## src/rtl/hc595_serial_shifter.sv

```systemverilog
// Serial back-end for cascaded 74HC595 display drivers: takes one word per
// vld/rdy handshake, shifts it out MSB-first on dio/sclk, then pulses rclk.
module hc595_serial_shifter #(
    parameter int DATA_W  = 16,
    parameter int CLK_DIV = 4
) (
    input  logic              clk,
    input  logic              rst,
    input  logic [DATA_W-1:0] dat,
    input  logic              vld,
    output logic              rdy,
    output logic              done,
    output logic              sclk,
    output logic              rclk,
    output logic              dio
);

    localparam int PH_W  = $clog2(CLK_DIV) + 1;
    localparam int BIT_W = $clog2(DATA_W);
    localparam logic [PH_W-1:0]  PH_LAST = PH_W'(CLK_DIV - 1);
    localparam logic [BIT_W-1:0] BIT_TOP = BIT_W'(DATA_W - 1);

    typedef enum logic [1:0] {
        IDLE,
        SHIFT_LO,
        SHIFT_HI,
        LATCH
    } state_t;

    state_t             state_reg;
    logic [DATA_W-1:0]  shreg_reg;
    logic [BIT_W-1:0]   bit_reg;
    logic [PH_W-1:0]    phase_reg;
    logic               phase_end;

    assign phase_end = (phase_reg == PH_LAST);

    // Every phase (low, high, latch) lasts CLK_DIV cycles; phase_reg restarts at each change.
    always_ff @(posedge clk or negedge rst) begin
        if (!rst) begin
            state_reg <= IDLE;
            shreg_reg <= '0;
            bit_reg   <= '0;
            phase_reg <= '0;
            rdy       <= 1'b0;
            done      <= 1'b0;
            sclk      <= 1'b0;
            rclk      <= 1'b0;
            dio       <= 1'b0;
        end else begin
            done <= 1'b0;
            case (state_reg)
                IDLE: begin
                    sclk      <= 1'b0;
                    rclk      <= 1'b0;
                    phase_reg <= '0;
                    if (rdy && vld) begin
                        shreg_reg <= dat;
                        dio       <= dat[DATA_W-1];
                        bit_reg   <= BIT_TOP;
                        rdy       <= 1'b0;
                        state_reg <= SHIFT_LO;
                    end else begin
                        rdy <= 1'b1;
                    end
                end
                SHIFT_LO: begin
                    if (phase_end) begin
                        phase_reg <= '0;
                        sclk      <= 1'b1;
                        state_reg <= SHIFT_HI;
                    end else begin
                        phase_reg <= phase_reg + 1'b1;
                    end
                end
                SHIFT_HI: begin
                    if (phase_end) begin
                        phase_reg <= '0;
                        sclk      <= 1'b0;
                        shreg_reg <= {shreg_reg[DATA_W-2:0], 1'b0};
                        if (bit_reg == '0) begin
                            rclk      <= 1'b1;
                            state_reg <= LATCH;
                        end else begin
                            // Next bit goes out together with the falling sclk edge.
                            bit_reg   <= bit_reg - 1'b1;
                            dio       <= shreg_reg[DATA_W-2];
                            state_reg <= SHIFT_LO;
                        end
                    end else begin
                        phase_reg <= phase_reg + 1'b1;
                    end
                end
                LATCH: begin
                    if (phase_end) begin
                        phase_reg <= '0;
                        rclk      <= 1'b0;
                        rdy       <= 1'b1;
                        done      <= 1'b1;
                        state_reg <= IDLE;
                    end else begin
                        phase_reg <= phase_reg + 1'b1;
                    end
                end
                default: state_reg <= IDLE;
            endcase
        end
    end

endmodule

```

## config.mk

```make
export PLATFORM = asap7
export DESIGN_NAME = hc595_serial_shifter
export DESIGN_NICKNAME = d
export VERILOG_FILES = /design/src/rtl/hc595_serial_shifter.sv
export SDC_FILE = /design/constraint.sdc
export NUM_CORES = 1
export LEC_CHECK = 0
export BUFFER_PORTS_ARGS = -buffer_cell BUFx2_ASAP7_75t_R
export CORE_MARGIN = 1
export CORE_UTILIZATION = 57
export CORNER = TC
export DETAILED_ROUTE_END_ITERATION = 12
export GPL_TIMING_DRIVEN = 0
export PLACE_DENSITY_LB_ADDON = 0.12
export RECOVER_POWER = 100
export SKIP_LAST_GASP = 1
export SLEW_MARGIN = 30
export SYNTH_ARGS = -nofsm -noshare
export SYNTH_HDL_FRONTEND = slang
export SYNTH_SLANG_ARGS = --single-unit
```

## constraint.sdc

```tcl
# times in ps, capacitances in fF
create_clock -name clk -period 265 [get_ports clk]
set_input_delay 26.5 -clock clk [delete_from_list [all_inputs] [get_ports clk]]
set_output_delay 26.5 -clock clk [all_outputs]
set_load 1 [all_outputs]
```

==> results of run 1 <==
==> Yosys cell counts <==
| cell type | count | area share (%) |
|---|---|---|
| AND4x1 | 3 | 1.4 |
| OR3x2 | 1 | 0.47 |
| OR4x2 | 1 | 0.54 |
| OR5x2 | 1 | 0.61 |
| OA211x2 | 4 | 2.2 |
| AO21x1 | 6 | 2.4 |
| OAI21x1 | 3 | 1.6 |
| DFFASRHQNx1 | 29 | 51 |
| OR3x1 | 4 | 1.6 |
| AND4x2 | 1 | 0.54 |
| AO221x2 | 13 | 9.6 |
| NOR2x1 | 3 | 1.2 |
| AO22x1 | 3 | 1.8 |
| AND5x1 | 2 | 1.1 |
| NOR3x1 | 1 | 0.74 |
| AND3x1 | 5 | 2.0 |
| OA21x2 | 3 | 1.4 |
| NAND2x1 | 4 | 1.6 |
| AOI21x1 | 2 | 1.1 |
| TIEHIx1 | 1 | 0.20 |
| INVx1 | 27 | 5.5 |
| AND2x2 | 18 | 7.3 |
| BUFx6f | 3 | 2.0 |
| AND2x4 | 1 | 0.67 |
| BUFx2 | 2 | 0.67 |
| XOR2x2 | 1 | 0.74 |
==> kinds of logic (layout without fill, tap and decap cells) <==
kind of cell / after synthesis / in the layout / synth area share [%]
DFF: 29 / 29 / 50.9
buffers and inverters: 32 / 67 / 8.16
xor gates and xnor gates: 1 / 1 / 0.742
and+or+nand+nor: 45 / 45 / 19.8
other: 1 / 29 / 0.202
AOI/OAI and AO/OA: 34 / 34 / 20.2
==> timing repair <==
action	CTS	global route
setup endpoints to repair	10	10
setup buffers	0	3
hold buffers	2	0
pin swaps	0	2
hold endpoints to repair	30	0
gates resized for setup	1	1
==> layer usage <==
layer	vias up	GRT usage, %
M7	-	0
M6	0	0
M5	0	3.83
M4	21	3.65
M3	120	13.8
M2	829	17.2
M1	585	-
==> placed cells by master, fill, tap and decap left out, drive strengths merged <==
master     netlist  routed
AO21             6       6
OR4              1       1
AO22             3       3
OA211            4       4
AND5             2       2
AND2            19      19
OA21             3       3
NOR2             3       3
NAND2            4       4
AND3             5       5
DFFASRHQN       29      29
AOI21            2       2
AO221           13      13
XOR2             1       1
TIEHI            1      29
OAI21            3       3
AND4             4       4
INV             27      27
BUF              5      40
OR3              5       5
NOR3             1       1
OR5              1       1
==> cell type report <==
class / instances / share of cell area (%)
flip-flops and latches: 29 / 41.0
plain buffers: 5 / 2.18
well taps: 44 / 4.79
multi-input cells: 80 / 32.9
repair buffers: 28 / 7.67
tie cells: 29 / 4.73
inverters: 27 / 4.46
clock buffers: 7 / 2.28
==> per-stage QoR <==
stage | util [%] | setup TNS (ps) | setup slack [ps]
6_report | 74.0 | 0 | 8.49
3_5_place_dp | 71.2 | -0.107 | -0.107
3_3_place_gp | 71.2 | 0 | 4.40
2_1_floorplan | - | 0 | 27.1
4_1_cts | 73.3 | 0 | 2.92
5_1_grt | 74.0 | 0 | 2.87
==> report_power, final <==
group	leakage, nW	internal, mW	switching (mW)
logic	16.9	0.00441	0.00688
clock network	0.648	0.0353	0.0413
registers	4.42	0.0765	0
total	22.0	0.116	0.0482
==> worst paths after layout <==
check | from | endpoint | slack, ps
max in group asynchronous | rst | shreg_reg[1] | 225
min in group clk | dat[0] | shreg_reg[0] | 12
max | phase_reg[2] | shreg_reg[12] | 8
max reg2reg | phase_reg[2] | shreg_reg[12] | 8
min | rst | sclk | 4
min reg2reg | bit_reg[3] | bit_reg[3] | 67
==> run metrics, run 1 <==
M3 WL post-DR=187 um; RSZ-0062 raised after global routing=no; WL per Instance=1.57 um; first-pass GRT wire length=640 um; Max Slew Vio Count=0; Post-DRT Antenna Nets=0; CTS max path bufs=2; violation count after the first detailed-routing iteration=30; Area Growth Syn to Fin=24.1%; CTS tree=built; core area=36.2 um^2; Sink Count=29; share of cells above drive strength 1=42.0%; Max stage delay on crit path=78 ps; Reg area=11.0 um^2; HP Class=input pin to asynchronous set/reset pin; Post-DP Area=25.8 um^2; # port buffers=23; Clock Latency Late Sink=50 ps; die area=66.5 um^2; CP required=309 ps; Syn Inst Count=142; Power Total=0.165 mW; diode count=0; IO Pins=24; max cap viols=0; Vias per Instance=6.24; Chip Width=8.16 um; synthesized area=21.6 um^2; CTS buffer count=5; die height=8.16 um; 1st-pass router iterations=3; RD Place Congestion=0.485; Syn. warnings=1; Rel. slew slack=60.3%; crit path max fanout=10; Vias=1555; clk slew on worst S/H paths=28 ps; Setup crit start kind=register; Peak supply drop=1980 uV; Avg Cell Area, Syn=0.152 um^2; CP max-delay cell=DFFASRHQNx1; static leakage=22.0 nW; Largest register FFs=15; Final Hold Fails=0; M4 Wirelength=49 um; drt drc=0; fin crit share=96.8%; # setup viols final=0; critical path cell sequence=INVx1, OR5x2, AND2x4, BUFx6f, AO221x2; Core Rows=22; Clock Skew=4.92 ps; worst path bufs/invs=2; placed cell count=237; f_max=3900 MHz; number of cells on the critical path=5; #FFs+latches synth=29; drt total wl=390 um; initial core utilization=59.6%; PwrDens=6140 nW/um^2; vias in the first global route=1397; largest net degree at the start of global routing=30; global route total overflow=0; GRT Resource Usage Total=7.72%; HPWL after DPL=284 um; Top Layer Used=M5; FF-to-FF path depth=5; Finished Layout Cells=249; Final nets=224; outcome=completed; CP top delay family=simple AND/OR/NAND/NOR gates; M2 Wirelength=132 um; CP endpoint kind=register; fill cell count=190; Yosys cell types=26; Seq/Total Area, Yosys=50.9%; Final Critical Period=257 ps; Least-Margin Pin Slew=127 ps; Setup CP Type=register to register; H-tree Lvls=2; CTS Root Buffer Type=BUFx2; Finished Cell Area=26.8 um^2; WP data arrival=300 ps; final hold slack=4.18 ps; area occupied by multi-input gates=8.82 um^2
(Power assumes the default switching activity.)
==> run 2, diff against run 1 <==
- ABC_AREA: unset -> 1
- CORE_UTILIZATION: 57 -> 58
- SLEW_MARGIN: 30 -> unset
==> run metrics, run 2 <==
outcome=completed; drt drc=0; Syn Inst Count=170; die height=8.51 um; worst reg2reg endpoint=shreg_reg[1]; core area=40.2 um^2; IO Pins=24; CTS max path bufs=2; Critical Path Source=state_reg[1]; HP Class=input pin to asynchronous set/reset pin; crit path max fanout=10; reg2reg start=state_reg[1]; net load switching power=0.304 mW; Seq pwr share=38.2%; PwrDens=22500 nW/um^2; global route total overflow=0; area occupied by multi-input gates=12.0 um^2; Final Hold Fails=0; Final nets=253; post-place setup slack=-20.4 ps; violation count after the first detailed-routing iteration=15; Sink Count=29; Reg2Reg Setup Slack=10 ps; predominant post-synthesis flop cell=DFFASRHQNx1; initial core utilization=61.1%; HPWL after DPL=322 um; Post-DRT Antenna Nets=0; Finished Cell Area=29.9 um^2; first-pass GRT wire length=729 um; # setup viols final=0; setup tns final=0 ps; Post-DP Area=28.8 um^2; Peak supply drop=6770 uV; Area Growth Syn to Fin=21.5%; FF-to-FF path depth=7; CP required=295 ps; Logic pwr share=51.1%; Core Rows=23; # port buffers=23; WL per Instance=1.51 um; RD Place Congestion=0.501; Seq/Total Area, Yosys=44.7%; Syn. warnings=1; die area=72.4 um^2; clk slew on worst S/H paths=26 ps; post-layout util=74.2%; commonest non-fill, non-tap cells in the layout=BUFx2 (38), NAND2x1 (29), DFFASRHQNx1 (29), TIEHIx1 (29), OAI21x1 (25); RSZ-0062 raised after global routing=no; static leakage=18.1 nW; share of cells above drive strength 1=23.0%; CP endpoint kind=register; Setup CP Type=register to register; Clk pwr share=10.7%; CTS buffer count=5; Chip Width=8.51 um; CTS tree=built; H-tree Lvls=2; #FFs+latches synth=29; top cells by area, synth=DFFASRHQNx1 (45%), OAI21x1 (12%), NAND2x1 (10%); Clock Latency Late Sink=49 ps; 1st-pass router iterations=2; Final Critical Period=255 ps; final setup margin=10.3 ps; diode count=0; Largest register FFs=15; Pint=0.367 mW; largest net degree at the start of global routing=30; Rel. slew slack=57.1%; Synth async-reset ratio=100%; Max Slew Vio Count=0; synthesized area=24.6 um^2; GRT Resource Usage Total=8.05%; Vias per Instance=5.94; vias in the first global route=1701; top cell type's share of synthesized area=44.7%; cell taking the most area after synthesis=DFFASRHQNx1; drt total wl=423 um; f_max=3930 MHz; Vias=1670; CTS Root Buffer Type=BUFx2; commonest cells in the netlist=DFFASRHQNx1 (29), NAND2x1 (29), OAI21x1 (25), NOR2x1 (21), AOI21x1 (18); Least-Margin Pin Slew=137 ps; Setup crit start kind=register; Yosys cell types=22; WP data arrival=284 ps; fin crit share=96.1%; fill cell count=197; commonest non-fill, non-tap cell in the layout=BUFx2; Reg area=11.0 um^2; Avg Cell Area, Syn=0.145 um^2; Clock Skew=4.16 ps; max cap viols=0; Switching Share=45.3%
[run 2: changes by cell type in the layout (fill, tap and decap cells not counted), sizes merged, moves of 5 or more]
cell and change:
INV -9, NAND3 +6, AOI21 +16, NOR2 +19, AND2 -17, OAI21 +22
NAND2 +25, BUF +5, AO221 -13
[run 2: how the worst max path moves through the flow]
| stage | endpoint | cells past startpoint |
|---|---|---|
| after floorplan | shreg_reg[4] | 7 |
| after global placement | shreg_reg[11] | 7 |
| after detailed placement | shreg_reg[12] | 7 |
| after CTS | shreg_reg[10] | 7 |
| after global routing | shreg_reg[3] | 7 |
| final | shreg_reg[1] | 7 |
[run 2: kinds of logic (layout without fill, tap and decap cells)]
group	after synthesis	in the layout	synth area share, %
XOR/XNOR	1	1	0.652
AO/OA/AOI/OAI	49	49	23.0
other	1	29	0.178
AND/OR/NAND/NOR	64	64	25.1
flip-flops	29	29	44.7
buffers and inverters	26	63	6.35
[run 2: final cells by class]
class	count	share of cell area (%)
Buffer	8	2.34
Clock buffer	8	1.95
Inverter	18	2.78
Multi-Input combinational cell	114	40.1
Sequential cell	29	36.8
Tap cell	46	4.49
Tie cell	29	4.25
Timing Repair Buffer	29	7.23
[run 2: metrics by stage]
step | hold slack, ps | cells | power [mW]
6_report | 8.35 | 281 | 0.671
2_1_floorplan | 5.34 | 198 | 0.546
5_1_grt | 8.30 | 281 | 0.695
4_1_cts | 9.42 | 281 | 0.675
3_3_place_gp | 50.3 | 267 | 0.583
3_5_place_dp | 50.0 | 267 | 0.593
[run 2: metal layers]
metal	global-route usage (%)	wire length [um]	vias to the layer above
M1	-	-	643
M2	16.3	140	931
M3	17.4	228	79
M4	3.28	38	17
M5	2.25	15	0
M6	0	0	0
M7	0	0	-
[run 2: critical path, cell delays in order, from the launching register on]
cell and delay, ps:
DFFASRHQNx1 68, BUFx3 29, NOR2x2 24, BUFx2 49, NOR2x1 23, AOI21x1 17
NAND2x1 13, OAI21x1 9
[run 2: power by group through the flow]
stage	Combinational [mW]	Sequential, mW	Clock, mW
floorplan	0.287	0.259	0
global placement	0.320	0.263	0
detailed placement	0.328	0.265	0
CTS	0.346	0.256	0.0727
global route	0.360	0.259	0.0754
finish	0.343	0.256	0.0717
[run 2: timing repair]
item | in CTS | in global routing
resized for setup | 0 | 1
setup buffers | 4 | 0
endpoints found under the setup margin | 16 | 4
pin swaps | 1 | 0
hold buffers | 2 | 0
endpoints found under the hold margin | 30 | 0
==> run 3, diff against run 2 <==
- BUFFER_PORTS_ARGS: -buffer_cell BUFx2_ASAP7_75t_R -> unset
- CORE_UTILIZATION: 58 -> 60
- DONT_BUFFER_PORTS: unset -> 1
==> run metrics, run 3 (synthesis results as in run 2) <==
Clock Latency Late Sink=50 ps; Final Critical Period=256 ps; # port buffers=0; f_max=3900 MHz; clk slew on worst S/H paths=29 ps; share of cells above drive strength 1=21.3%; H-tree Lvls=2; Core Rows=23; Final nets=248; die height=8.40 um; GRT Resource Usage Total=7.80%; max cap viols=0; CP max-delay cell=DFFASRHQNx1; Max Slew Vio Count=0; critical path cell sequence=INVx2, NOR2x2, INVx3, OAI21x1, BUFx3, NAND3x1, NAND2x1; CTS tree=built; WL per Instance=1.49 um; first-pass GRT wire length=684 um; final hold slack=4.39 ps; largest net degree at the start of global routing=30; global route total overflow=0; diode count=0; Least-Margin Pin Slew=128 ps; CTS buffer count=5; Peak supply drop=7020 uV; Power Total=0.675 mW; Chip Width=8.40 um; fin crit share=96.7%; Setup crit start kind=register; RD Place Congestion=0.499; # setup viols final=0; vias in the first global route=1588; crit path max fanout=7; HP Class=input pin to register; HPWL after DPL=301 um; drt drc=0; drt total wl=410 um; Clock Skew=4.85 ps; Final Hold Fails=0; outcome=completed; PwrDens=22700 nW/um^2; Post-DRT Antenna Nets=0; CP endpoint kind=register; commonest non-fill, non-tap cell in the layout=BUFx2; RSZ-0062 raised after global routing=no; Sink Count=29; violation count after the first detailed-routing iteration=20; fill cell count=189; Finished Layout Cells=276; Area Growth Syn to Fin=20.6%; 1st-pass router iterations=3; WP data arrival=288 ps; commonest non-fill, non-tap cells in the layout=BUFx2 (31), NAND2x1 (29), DFFASRHQNx1 (29), TIEHIx1 (29), OAI21x1 (25); core area=39.6 um^2; static leakage=18.0 nW; Vias per Instance=5.96; post-layout util=74.9%; placed cell count=244; CTS max path bufs=2; Rel. slew slack=60.0%; CTS Root Buffer Type=BUFx2; Setup CP Type=register to register; CP required=297 ps; Max stage delay on crit path=78 ps; initial core utilization=62.1%; Vias=1646; die area=70.6 um^2; IO Pins=24; Largest register FFs=15
[run 3: cell types whose count changed in the layout (fill, tap and decap cells not counted), sizes merged]
| cell | before | now |
|---|---|---|
| BUF | 45 | 39 |
| INV | 18 | 19 |
[run 3: power breakdown]
part / internal [mW] / leakage, nW / total (mW) / switching [mW]
clock network: 0.0368 / 0.725 / 0.0808 / 0.0440
logic: 0.129 / 12.3 / 0.338 / 0.209
registers: 0.205 / 4.95 / 0.256 / 0.0506
[run 3: final timing paths]
kind / slack [ps] / end / depth (start not counted) / from
worst min register to register: 58 / shreg_reg[13] / 1 / shreg_reg[13]
min in group asynchronous: 9 / shreg_reg[8] / 2 / rst
worst max register to register: 9 / dio / 7 / state_reg[0]
worst max-delay path: 9 / dio / 7 / state_reg[0]
max in group asynchronous: 223 / bit_reg[3] / 2 / rst
worst min-delay path: 4 / shreg_reg[0] / 4 / dat[0]
[run 3: what timing repair did]
item	4_1_cts	5_1_grt
setup buffers	4	0
resized for setup	0	2
hold endpoints to repair	46	0
hold buffers	20	0
pin swaps	1	0
setup endpoints to repair	17	8
[run 3: cell type report]
type | count | area [um^2] | area share, %
Buffer | 8 | 0.773 | 2.61
Clock buffer | 7 | 0.612 | 2.06
Clock inverter | 1 | 0.0729 | 0.246
Inverter | 18 | 0.831 | 2.80
Multi-Input combinational cell | 114 | 12.0 | 40.4
Sequential cell | 29 | 11.0 | 37.1
Tap cell | 46 | 1.34 | 4.52
Tie cell | 29 | 1.27 | 4.28
Timing Repair Buffer | 24 | 1.78 | 6.00
[run 3: stage by stage]
stage          setup TNS [ps]  instance area, um^2  setup slack, ps
2_1_floorplan           -9.57                 25.8           -0.838
3_3_place_gp             -261                 27.2            -19.3
3_5_place_dp             -302                 27.2            -22.0
4_1_cts                     0                 29.7             4.44
5_1_grt                     0                 29.7             2.52
6_report                    0                 29.7             8.77
[run 3: worst max-delay path, delay by kind of cell (launching register included)]
family	cells	cell delay [ps]
buffers and inverters	3	73
flip-flops	1	78
AO/OA/AOI/OAI	1	27
AND/OR/NAND/NOR	3	57
[run 3: layer usage]
layer	GRT usage [%]	routed length, um
M2	16.3	143
M3	16.0	210
M4	2.76	40
M5	3.28	15
M6	0	0
M7	0	0
